`src/rtl/serial_adder.sv`:
```
// serial_adder -- bit-serial WIDTH-bit adder.
//
// A single 1-bit full-adder slice and a carry flop process the operands
// LSB first, one bit per clock. A start pulse captures a, b and c_in. The
// sum bits then collect in an internal shift register. When the last bit
// is done, sum and c_out are updated and done pulses for one cycle.
//
// Ports:
//   clk    in   system clock, rising edge
//   rst_n  in   asynchronous active-low reset
//   start  in   begin an addition (accepted in idle or in the done cycle)
//   a, b   in   WIDTH-bit operands, captured on the accept edge
//   c_in   in   carry-in, captured on the accept edge
//   busy   out  high while bits are shifted through the slice
//   done   out  one-cycle pulse, result valid from this cycle onward
//   sum    out  WIDTH-bit result register
//   c_out  out  final carry register

// Behavioural 1-bit full-adder cell: the slice used by serial_adder.
module full_adder_behavioural (
   output logic sum,
   output logic c_out,
   input  logic a,
   input  logic b,
   input  logic c_in
);

   always_comb begin
      sum   = a ^ b ^ c_in;
      c_out = (a & b) | (c_in & (a ^ b));
   end

endmodule

module serial_adder #(
   parameter int unsigned WIDTH = 8
) (
   input  logic             clk,
   input  logic             rst_n,
   input  logic             start,
   input  logic [WIDTH-1:0] a,
   input  logic [WIDTH-1:0] b,
   input  logic             c_in,
   output logic             busy,
   output logic             done,
   output logic [WIDTH-1:0] sum,
   output logic             c_out
);

   // The counter must be able to hold WIDTH.
   localparam int unsigned CW = (WIDTH < 2) ? 1 : $clog2(WIDTH + 1);

   typedef enum logic [1:0] {StIdle, StShift, StDone} state_e;

   state_e           state_q, state_d;
   logic [WIDTH-1:0] a_sh, b_sh, sum_sh, sum_next;
   logic [WIDTH:0]   sum_cat;
   logic [CW-1:0]    cnt;
   logic             carry;
   logic             slice_sum, slice_cout;
   logic             last, accept, shift_en;

   full_adder_behavioural u_slice (
      .sum   (slice_sum),
      .c_out (slice_cout),
      .a     (a_sh[0]),
      .b     (b_sh[0]),
      .c_in  (carry)
   );

   always_comb begin
      last     = (cnt == CW'(WIDTH - 1));
      // The new bit enters at the MSB. Concatenating before the shift
      // keeps this legal for WIDTH == 1.
      sum_cat  = {slice_sum, sum_sh};
      sum_next = sum_cat[WIDTH:1];
   end

   always_comb begin
      state_d  = state_q;
      accept   = 1'b0;
      shift_en = 1'b0;
      unique case (state_q)
         StIdle: begin
            if (start) begin
               accept  = 1'b1;
               state_d = StShift;
            end
         end
         StShift: begin
            // start is ignored here; nothing is queued.
            shift_en = 1'b1;
            if (last) begin
               state_d = StDone;
            end
         end
         StDone: begin
            if (start) begin
               accept  = 1'b1;
               state_d = StShift;
            end else begin
               state_d = StIdle;
            end
         end
         default: state_d = StIdle;
      endcase
   end

   always_comb begin
      busy = (state_q == StShift);
      done = (state_q == StDone);
   end

   always_ff @(posedge clk or negedge rst_n) begin
      if (!rst_n) begin
         state_q <= StIdle;
      end else begin
         state_q <= state_d;
      end
   end

   always_ff @(posedge clk or negedge rst_n) begin
      if (!rst_n) begin
         a_sh   <= '0;
         b_sh   <= '0;
         sum_sh <= '0;
         carry  <= 1'b0;
         cnt    <= '0;
         sum    <= '0;
         c_out  <= 1'b0;
      end else if (accept) begin
         a_sh  <= a;
         b_sh  <= b;
         carry <= c_in;
         cnt   <= '0;
      end else if (shift_en) begin
         a_sh   <= a_sh >> 1;
         b_sh   <= b_sh >> 1;
         carry  <= slice_cout;
         sum_sh <= sum_next;
         cnt    <= cnt + CW'(1);
         // The visible result changes only once, at the end of the operation.
         if (last) begin
            sum   <= sum_next;
            c_out <= slice_cout;
         end
      end
   end

endmodule

```
`config.mk`:
```
export PLATFORM = ihp-sg13g2
export DESIGN_NAME = serial_adder
export DESIGN_NICKNAME = d
export VERILOG_FILES = /design/src/rtl/serial_adder.sv
export SDC_FILE = /design/constraint.sdc
export NUM_CORES = 1
export LEC_CHECK = 0
export BUFFER_PORTS_ARGS = -buffer_cell sg13g2_buf_2
export CORE_UTILIZATION = 55
export CTS_CLUSTER_SIZE = 4
export DETAILED_ROUTE_END_ITERATION = 7
export MAX_ROUTING_LAYER = Metal4
export PLACE_DENSITY = 0.8
export SLEW_MARGIN = 20
export SYNTH_ARGS = -nofsm -noshare
export SYNTH_HDL_FRONTEND = slang
export SYNTH_HIERARCHICAL = 1
export SYNTH_SLANG_ARGS = --single-unit
```
`constraint.sdc`:
```
create_clock -name clk -period 0.94 [get_ports clk]
set_input_delay 0.094 -clock clk [delete_from_list [all_inputs] [get_ports clk]]
set_output_delay 0.094 -clock clk [all_outputs]
set_load 0.01 [all_outputs]
```
Yosys cells after proc, flatten, opt, wreduce, memory -nomap -nowiden
Cells that the tools add are included.
Widths: inputs -> output; s select.

word-level totals
  flip-flop bits (word level) = 40
  word-level logic and storage cells = 41

operators by class
  add/sub/neg operators = 1
  equal/unequal tests = 5
  multiplexer cells = 15
  bitwise logic cells = 6
  reductions and logical operators = 6

operators with widths
  kind                 number
  $mux 8               4
  $mux 4               2
  $mux 1               6
  $pmux 2 s3           1
  $add 4x1->4 const B  1
  $eq 4x3->1 const B   1
  $mux 2               2
  $reduce_and 2->1     2
  $reduce_and 3->1     1
  $and 1x1->1          2
  $eq 2x1->1 const B   1
  $eq 2x2->1 const B   1
  $logic_not 2->1      1
  $ne 2x1->1 const B   1
  $ne 2x2->1 const B   1
  $reduce_bool 2->1    1
  $reduce_or 2->1      1
  $xor 1x1->1          2
  $not 1->1            1
  $or 1x1->1           1

Longest topological paths before layout
Gate-level depths: netlist of the first run.

  depth after elaboration = 5
  mapped depth = 5
  mapped depth without buffers = 4

By module
The synthesis of the first run kept the hierarchy.

by module, submodules not included
  module                  instances  cells each  area an instance (µm²)
  serial_adder            1          125         3055.3
  full_adder_behavioural  1          5           52.6

Worst setup path before layout of the first run
Ideal clock, no wire load.

  kind = register to register
  start point = reg cnt[0]
  end point = reg sum[7]
  data arrival time = 718 ps
  data required time = 818 ps
  setup slack = 100 ps
  cell stages (with the launch flop) = 5
  path buffers = 1
  period minus slack after synthesis = 840 ps
  cells stage by stage = dfrbpq_1 -> nand2_1 -> nor3_2 -> buf_8 -> mux2_1

on the way
  longest elaborated chain between the ends = 2

ends and longest elaborated chain
  item                        RTL line  text
  from (decl)                 58        logic [CW-1:0] cnt;
  from (signal assigned)      141       cnt <= cnt + CW'(1);
  $eq 4x3->1                  72        last = (cnt == CW'(WIDTH - 1));
  $reduce_and 3->1 (no line)  -
  to (signal assigned)        144       sum <= sum_next;
  to (decl)                   46        output logic [WIDTH-1:0] sum,

Every way passes these cells.
A chain may end at the register's enable or synchronous reset.

Worst setup path in the final report of the first run
  start point = reg state_q[1]
  end point = reg sum[4]

on the way
  longest elaborated chain between the ends = 5

ends and longest elaborated chain
  item                                           RTL line  text
  from (decl)                                    55        state_e state_q, state_d;
  from (signal assigned)                         116       state_q <= StIdle;
  from (signal assigned)                         118       state_q <= state_d;
  $eq 2x2->1 or $logic_not 2->1 (tied branches)  83        unique case (state_q)
  $reduce_or 2->1 (no line)                      -
  $mux 1                                         -
  $not 1->1 (no line)                            -
  $reduce_and 3->1 (no line) *                   -

Every way passes the cells marked *; elsewhere a longest branch is shown, timed or not.

==> results of run 1 <==
-- logic make-up (layout without fill, tap and decap cells) --
logic type / Yosys count / count (layout) / share of synthesized area [%]
xor+xnor: 4 / 4 / 1.87
mux: 36 / 36 / 21.0
buf+inv: 8 / 72 / 2.98
flops: 39 / 39 / 61.5
compound gates: 11 / 11 / 3.56
simple gates: 32 / 32 / 9.11
-- per-layer routing --
metal / global-route usage, % / vias up / share of wire, %
Metal1: - / 617 / -
Metal2: 18.3 / 544 / 58
Metal3: 8.57 / 21 / 39
Metal4: 0 / 0 / 2.6
Metal5: - / - / 0
-- where the power goes --
part	internal (mW)	switching, mW	total [mW]
sequential	3.25	0.277	3.53
clock	0.353	0.351	0.705
combinational	1.27	0.783	2.05
total	4.87	1.41	6.28
-- through the flow --
| stage | instance area [µm²] | setup TNS, ps | power, mW | hold WS (ps) |
|---|---|---|---|---|
| finish | 3870 | -1.19 | 6.28 | 39.5 |
| global route | 3870 | -431 | 6.62 | 29.4 |
| CTS | 3740 | 0 | 6.10 | 33.0 |
| detailed placement | 3540 | 0 | 5.27 | 275 |
| global placement | 3540 | 0 | 5.17 | 267 |
| floorplan | 3110 | 0 | 4.64 | 191 |
-- registers in the layout, summed over array words and instances, names as in the netlist --
signal   count
c_out        1
carry        1
b_sh         8
cnt          4
sum_sh       7
a_sh         8
sum          8
state_q      2
-- cell usage in the layout (no fill, tap or decap) --
master / count
mux2_1: 36
buf_8: 6
xnor2_1: 3
nand4_1: 1
and2_1: 1
dfrbpq_2: 2
nor2_1: 6
dfrbpq_1: 37
buf_1: 17
buf_16: 2
nand3b_1: 1
xor2_1: 1
nand2b_1: 2
nor2b_1: 2
nor3_1: 2
a22oi_1: 4
inv_1: 1
nor3_2: 1
nand2b_2: 1
nand3_1: 4
nand2_1: 10
inv_8: 1
a21o_1: 1
or3_1: 1
buf_4: 11
buf_2: 34
a21oi_1: 4
o21ai_1: 2
-- final cells by class --
cell class,count,area [µm²]
multi-input cells,83,1100
flip-flops and latches,39,1910
clock inverters,1,5.44
inverters,1,18.1
repair buffers,61,693
clock buffers,9,131
fillers,217,1510
-- worst max-delay path: stages, from the launching register on --
cell and delay (ps):
dfrbpq_2 190, nand2b_2 130, buf_8 100, nor3_2 110
buf_8 130, mux2_1 160
-- synthesized netlist by cell type, types with 2 or more instances --
| cell | n | area, µm² |
|---|---|---|
| buf_4 | 2 | 29.0 |
| dfrbpq_1 | 39 | 1910 |
| o21ai_1 | 2 | 18.1 |
| buf_1 | 2 | 14.5 |
| xnor2_1 | 3 | 43.5 |
| nand2_1 | 10 | 72.6 |
| nor2_1 | 6 | 43.5 |
| nand2b_1 | 2 | 18.1 |
| nor2b_1 | 2 | 18.1 |
| nor3_1 | 2 | 18.1 |
| mux2_1 | 36 | 653 |
| a21oi_1 | 4 | 36.3 |
| a22oi_1 | 4 | 43.4 |
| buf_2 | 2 | 18.1 |
| nand3_1 | 4 | 36.3 |
-- how the worst max path moves through the flow --
stage	startpoint	endpoint	slack (ps)	cells after the start
floorplan	cnt[0]	sum[7]	100	4
global placement	state_q[1]	sum[3]	60	4
detailed placement	state_q[1]	sum[4]	3	4
CTS	state_q[1]	b_sh[3]	0.7	6
global route	state_q[1]	sum[4]	-40	5
finish	state_q[1]	sum[4]	-1	5
-- what timing repair did --
item / CTS / global route
setup endpoints to repair: 7 / 16
pin swaps: 1 / 0
setup buffers: 2 / 8
resized for setup: 7 / 7
==> results.json, run 1 <==
{
  "powerDensity_nw_per_um2": 1630,
  "diodes": 0,
  "clkSlewWorstSetupHoldPaths_ps": 40,
  "avgSynthCellArea_um2": 23.9,
  "max-cap-violations": 0,
  "max-vdd-ir-drop_mv": 15.2,
  "cts.sinks": 39,
  "drive_gt1_share_pct": 29.9,
  "cts-root-buf": "buf_4",
  "numPortBuffers": 30,
  "wl_per_cell_um": 26.9,
  "drtIter0Drc": 34,
  "hp-class": "input port to register",
  "final_util_pct": 71.9,
  "power_leakage_nw": 127,
  "criticalPathCategory": "register to register",
  "yosysSeqAreaShare_pct": 61.5,
  "wl_metal2_um": 3050,
  "io_pins": 31,
  "grt_max_degree": 9,
  "setup_slack_ps": -1.19,
  "wl_metal4_um": 137,
  "hold_end": "a_sh[7]",
  "grt_use_total_pct": 8.93,
  "grt_overflow": 0,
  "ys.flop_type": "dfrbpq_1",
  "fin_nets": 215,
  "nWellTaps": 0,
  "finClkSkew_ps": 4.43,
  "drt-total-wl_um": 5220,
  "slew_violations": 0,
  "critPathCaptureType": "register",
  "htreeDepth": 3,
  "ant_nets": 0,
  "routed_via_density": 6.09,
  "fin_crit_sh_pct": 100,
  "status": "finished, violations left",
  "holdPathStages": 3,
  "syn_area_um2": 3110,
  "max_slew_margin_pct": 91.1,
  "dpl.cell_count": 174,
  "setup_viol": 1,
  "required_ps": 1040,
  "dp_hpwl_um": 3910,
  "rsz0062_at_grt": "true",
  "vias": 1182,
  "violations": "setup timing",
  "start_util_pct": 57.8,
  "min-delay-start": "a[7]",
  "cp.arrival_ps": 1040,
  "r2r_cells": 5,
  "grt_pass1_vias": 1277,
  "final_hold_viol_count": 0,
  "syn_to_final_growth_pct": 24.4,
  "dr.pass1.iters": 4,
  "antenna_found_initial": 0,
  "cts_hold_buf": 0,
  "drc": 0,
  "timing.rr.start": "state_q[1]",
  "synth_cell_types": 25,
  "ys_ff_latch": 39,
  "finalCriticalPeriod_ps": 941,
  "syn_nets": 150,
  "synth_warnings": 4,
  "synth_cells": 130,
  "dieArea_um2": 12100,
  "cts_tree": "built",
  "grt_pass1_wl_um": 8340,
  "worstPathMaxFanout": 8,
  "post-place-ws_ps": 2.85,
  "max_slew.worst_pin.slew_ps": 222,
  "r2r-end": "sum[4]",
  "stdcell_count": 194,
  "cts_buffer_depth": 2,
  "gp_congestion": 0.598,
  "drv_fanout": 0,
  "start_kind": "register",
  "die_y_um": 110,
  "cts_buffers": 9,
  "rows": 19,
  "r2r_slack_ps": -1,
  "max_freq_mhz": 1060,
  "wl_metal3_um": 2030,
  "clk_latency_ps": 220,
  "die_w_um": 110,
  "core_area_um2": 5380
}
Note: power is estimated with default switching activity, not from simulation.
==> inputs of run 2 (changes only) <==
Settings changed: TNS_END_PERCENT set to 20.
==> run 2 against run 1 <==
The run still ends with setup timing unresolved. Sequential power is essentially flat. Sequential cell count stayed put. Non-clock buffer count down 6. Critical path depth unchanged. Count of clock-buffer cells in the layout did not move. Register-to-register slack is essentially flat. Power fell by 0.80%. Fmax down 0.31%. Via count decreased by 3.0%. Critical endpoint unchanged. Largest power group unchanged. Highest routed layer unchanged.
==> results.json, run 2 (same netlist as run 1, synthesis figures left out) <==
{
  "io_pins": 31,
  "fin_nets": 209,
  "p_sw_mw": 1.40,
  "mostFrequentLayoutCells": "dfrbpq_1, mux2_1, buf_2",
  "max_slew_margin_pct": 91.1,
  "largestRegisters": "a_sh: 8 flops, b_sh: 8 flops, sum: 8 flops",
  "slowest_stage": "dfrbpq_2",
  "finClkSkew_ps": 3.59,
  "max_freq_mhz": 1060,
  "status": "finished, violations left",
  "die_w_um": 110,
  "syn_to_final_growth_pct": 22.9,
  "routed_via_density": 6.10,
  "dpl.cell_count": 174,
  "power_frac_comb_pct": 32.1,
  "critical_path.max_stage_delay_ps": 190,
  "crit_chain": "nand2b_2, buf_8, nor3_2, buf_8, mux2_1",
  "dr.pass1.iters": 4,
  "gp_congestion": 0.598,
  "wl_metal4_um": 138,
  "powerDensity_nw_per_um2": 1630,
  "drv_fanout": 0,
  "p_int_mw": 4.83,
  "dieArea_um2": 12100,
  "violations": "setup timing",
  "final_common_cell": "dfrbpq_1",
  "placed_cell_area_um2": 3540,
  "grt_pass1_wl_um": 8340,
  "fin_crit_sh_pct": 100,
  "dp_hpwl_um": 3910,
  "criticalPathCategory": "register to register",
  "cts_tree": "built",
  "cts_buffers": 9,
  "worstPathMaxFanout": 8,
  "required_ps": 1040,
  "top_layer": "Metal4",
  "p_seq_share_pct": 56.6,
  "pwr-share-clk_pct": 11.3,
  "grt_max_degree": 9,
  "setup_slack_ps": -4.15,
  "multi_input_area_um2": 1100,
  "slew_violations": 0,
  "finalCriticalPeriod_ps": 944,
  "rsz0062_at_grt": "true",
  "cp_common_cell": "buf_8",
  "fill_cells": 222,
  "power_leakage_nw": 129,
  "stdcell_count": 188,
  "critPathCaptureType": "register",
  "start_kind": "register",
  "htreeDepth": 3,
  "wl_per_cell_um": 27.7,
  "drive_gt1_share_pct": 30.3,
  "max_slew.worst_pin.slew_ps": 223,
  "hp-class": "input port to register",
  "vias": 1147,
  "max-cap-violations": 0,
  "regArea_um2": 1910,
  "die_y_um": 110,
  "rows": 19,
  "grt_pass1_vias": 1277,
  "switching_share_pct": 22.5,
  "cts-root-buf": "buf_4",
  "tns_ps": -4.15,
  "cp.arrival_ps": 1050,
  "numPortBuffers": 30,
  "final_area_um2": 3820,
  "nWellTaps": 0,
  "cts.sinks": 39,
  "ant_nets": 0,
  "antenna_found_initial": 0,
  "post-place-ws_ps": 2.85,
  "diodes": 0,
  "core_area_um2": 5380,
  "drtIter0Drc": 43,
  "setup_viol": 1,
  "clk_latency_ps": 220,
  "wl_metal3_um": 1990,
  "clkSlewWorstSetupHoldPaths_ps": 40,
  "max-vdd-ir-drop_mv": 15.4,
  "start_util_pct": 57.8,
  "grt_overflow": 0,
  "grt_use_total_pct": 8.93,
  "final_hold_viol_count": 0,
  "wl_metal2_um": 3070,
  "cts_buffer_depth": 2,
  "drt-total-wl_um": 5210,
  "drc": 0,
  "cts_hold_buf": 0
}
## run 2: cell types whose count changed in the layout (fill, tap and decap cells not counted)
| cell | before | now |
|---|---|---|
| buf_1 | 17 | 12 |
| buf_2 | 34 | 33 |
## run 2: metrics by stage
step / utilization [%] / hold WS (ps) / total power, mW
after floorplan: - / 191 / 4.64
after global placement: 65.8 / 267 / 5.17
after detailed placement: 65.8 / 275 / 5.27
after CTS: 69.6 / 33.0 / 6.10
after global routing: 71.1 / 28.6 / 6.56
final: 71.1 / 36.8 / 6.23
## run 2: path summary, 6_finish.rpt
check                                 from    endpoint  cells after the start  slack, ps
min in group asynchronous            rst_n  state_q[1]                      1        120
worst min register to register     a_sh[7]     a_sh[7]                      2        300
worst min-delay path                  a[7]     a_sh[7]                      3         40
worst max-delay path            state_q[1]      sum[4]                      5         -4
max in group asynchronous            rst_n      sum[4]                      2        530
worst max register to register  state_q[1]      sum[4]                      5         -4
## run 2: critical path: cells and delay by family (launching register included)
kind                   cells  cell delay, ps
buffers and inverters      2             230
muxes                      1             160
DFF                        1             190
and+or+nand+nor            2             250
## run 2: final cells by class
type	instances	area share, %
Multi-Input combinational cell	83	28.9
Inverter	1	0.475
Clock buffer	9	3.42
Clock inverter	1	0.142
Sequential cell	39	50.1
Timing Repair Buffer	55	17.0
## run 2: power groups by stage
| stage | Sequential (mW) | Combinational (mW) | Clock [mW] |
|---|---|---|---|
| 3_3_place_gp | 3.52 | 1.65 | 0 |
| 2_1_floorplan | 3.51 | 1.14 | 0 |
| 4_1_cts | 3.52 | 1.86 | 0.723 |
| 6_report | 3.53 | 2.00 | 0.704 |
| 5_1_grt | 3.59 | 2.17 | 0.799 |
| 3_5_place_dp | 3.55 | 1.72 | 0 |
## run 2: metal layers
| metal | GRT usage [%] | vias up |
|---|---|---|
| Metal2 | 18.3 | 521 |
| Metal1 | - | 606 |
| Metal4 | 0 | 0 |
| Metal5 | - | - |
| Metal3 | 8.57 | 20 |
## run 2: timing repair
| item | 4_1_cts | 5_1_grt |
|---|---|---|
| setup buffers | 2 | 2 |
| pin swaps | 1 | 0 |
| setup endpoints to repair | 7 | 16 |
| cloned | 0 | 0 |
| resized for setup | 7 | 6 |
==> inputs of run 3 (changes only) <==
Settings changed: CELL_PAD_IN_SITES_DETAIL_PLACEMENT set to 2, CELL_PAD_IN_SITES_GLOBAL_PLACEMENT set to 2, CORE_UTILIZATION 55 to 40, GPL_TIMING_DRIVEN set to 0.
==> run 3 against run 2 <==
The run still ends with setup timing unresolved. Fmax down 2.0%. Largest power group unchanged. Non-clock buffer count down 2. Setup slack worse by 19 ps. Utilization down 19 points. Count of clock-buffer cells in the layout unchanged. Power down 1.8%. Largest cell class unchanged. Die area up 25%. Hold slack better by 11 ps. Critical endpoint is now sum[1]. Wire length up 9.2%. Critical path depth unchanged. Sequential share of layout area up 0.60 points.
==> results.json, run 3 (same netlist as run 1, synthesis figures left out) <==
{
  "drtIter0Drc": 37,
  "max_slew.worst_pin.slew_ps": 257,
  "final_hold_viol_count": 0,
  "r2r-end": "sum[1]",
  "slew_violations": 0,
  "grt_pass1_wl_um": 9170,
  "powerDensity_nw_per_um2": 1620,
  "start_util_pct": 42.5,
  "grt_overflow": 0,
  "numPortBuffers": 30,
  "wl_metal4_um": 30,
  "final_util_pct": 51.7,
  "max-cap-violations": 0,
  "drt-total-wl_um": 5690,
  "dieArea_um2": 15200,
  "nWellTaps": 0,
  "fin_nets": 207,
  "max-vdd-ir-drop_mv": 15.2,
  "critical_path.max_stage_delay_ps": 190,
  "die_w_um": 123,
  "r2r_slack_ps": -20,
  "rows": 22,
  "htreeDepth": 3,
  "setup_slack_ps": -23.2,
  "fin_hold_ws_ps": 47.8,
  "syn_to_final_growth_pct": 21.6,
  "wl_metal3_um": 2360,
  "endpoint": "sum[1]",
  "wl_per_cell_um": 30.6,
  "core_area_um2": 7300,
  "r2r_cells": 5,
  "clkSlewWorstSetupHoldPaths_ps": 40,
  "grt_max_degree": 9,
  "cts-root-buf": "buf_4",
  "cts_tree": "built",
  "wl_metal2_um": 3300,
  "top_layer": "Metal4",
  "multi_input_area_um2": 1110,
  "cp.arrival_ps": 1070,
  "antenna_found_initial": 0,
  "crit_chain": "nand2b_2, nor3_2, buf_8, buf_16, mux2_1",
  "mostFrequentLayoutCells": "mux2_1, dfrbpq_1, buf_2",
  "rsz0062_at_grt": "true",
  "violations": "setup timing",
  "power_leakage_nw": 241,
  "dr.pass1.iters": 4,
  "cts_buffer_depth": 2,
  "cts_buffers": 9,
  "cp_top_family": "simple AND/OR/NAND/NOR gates",
  "io_pins": 31,
  "routed_via_density": 6.17,
  "regArea_um2": 1920,
  "criticalPathCategory": "register to register",
  "finalCriticalPeriod_ps": 963,
  "slowest_stage": "dfrbpq_2",
  "clk_latency_ps": 220,
  "vias": 1148,
  "grt_pass1_vias": 1369,
  "setup_viol": 8,
  "timing.rr.start": "state_q[1]",
  "post-place-ws_ps": -255,
  "cp-startpoint": "state_q[1]",
  "status": "finished, violations left",
  "diodes": 0,
  "fill_cells": 429,
  "ant_nets": 0,
  "fin_crit_sh_pct": 102,
  "grt_use_total_pct": 7.73,
  "critPathCaptureType": "register",
  "cts.sinks": 39,
  "max_freq_mhz": 1040,
  "cp.depth": 5,
  "required_ps": 1050,
  "cp_num_buf_inv": 2,
  "gp_congestion": 0.607,
  "worstPathMaxFanout": 8,
  "finClkSkew_ps": 1.62,
  "hp-class": "input port to register",
  "drv_fanout": 0,
  "max_slew_margin_pct": 89.8,
  "dp_hpwl_um": 4180,
  "largestRegisters": "a_sh: 8 flops, b_sh: 8 flops, sum: 8 flops",
  "drc": 0,
  "die_y_um": 123,
  "start_kind": "register",
  "drive_gt1_share_pct": 31.2
}
run 3: cell types whose count changed in the layout (fill, tap and decap cells not counted), sizes merged:
cell / previous run / this run
buf: 64 / 62
run 3: layer usage:
metal / global-route usage (%) / vias up
Metal5: - / -
Metal4: 0 / 0
Metal2: 14.7 / 536
Metal1: - / 606
Metal3: 8.34 / 6
run 3: through the flow:
step / cells / cell area (µm²) / setup TNS, ps / total power, mW
finish: 186 / 3780 / -148 / 6.12
global route: 186 / 3780 / -841 / 6.46
CTS: 186 / 3750 / 0 / 6.15
detailed placement: 173 / 3470 / -4930 / 5.18
global placement: 160 / 3380 / 0 / 5.05
floorplan: 130 / 3110 / 0 / 4.64
run 3: cell type report:
cell class              count  share of cell area (%)
flip-flops and latches     39                    50.7
multi-input cells          83                    29.3
repair buffers             47                    14.0
clock buffers               9                    3.46
plain buffers               6                    2.06
inverters                   1                   0.288
clock inverters             1                   0.144
run 3: timing repair:
item,in CTS,in global routing
endpoints found under the setup margin,34,29
pin swaps,1,1
hold buffers,0,0
setup buffers,4,0
gates resized for setup,21,4
run 3: where the power goes:
group          switching [mW]  internal (mW)
registers               0.289           3.25
clock network           0.363          0.354
logic                   0.718           1.14
run 3: worst reg2reg max path: cells and delay by family (launching register included):
family        cells  stage delay [ps]
simple gates      2              320
mux               1              150
flops             1              190
buf+inv           2              190
run 3: how the worst min path moves through the flow:
| stage | cells past startpoint | start | end |
|---|---|---|---|
| 2_1_floorplan | 0 | rst_n | a_sh[0] |
| 3_3_place_gp | 3 | b[7] | b_sh[7] |
| 3_5_place_dp | 3 | b[7] | b_sh[7] |
| 4_1_cts | 3 | b[7] | b_sh[7] |
| 5_1_grt | 3 | b[7] | b_sh[7] |
| 6_report | 3 | b[7] | b_sh[7] |
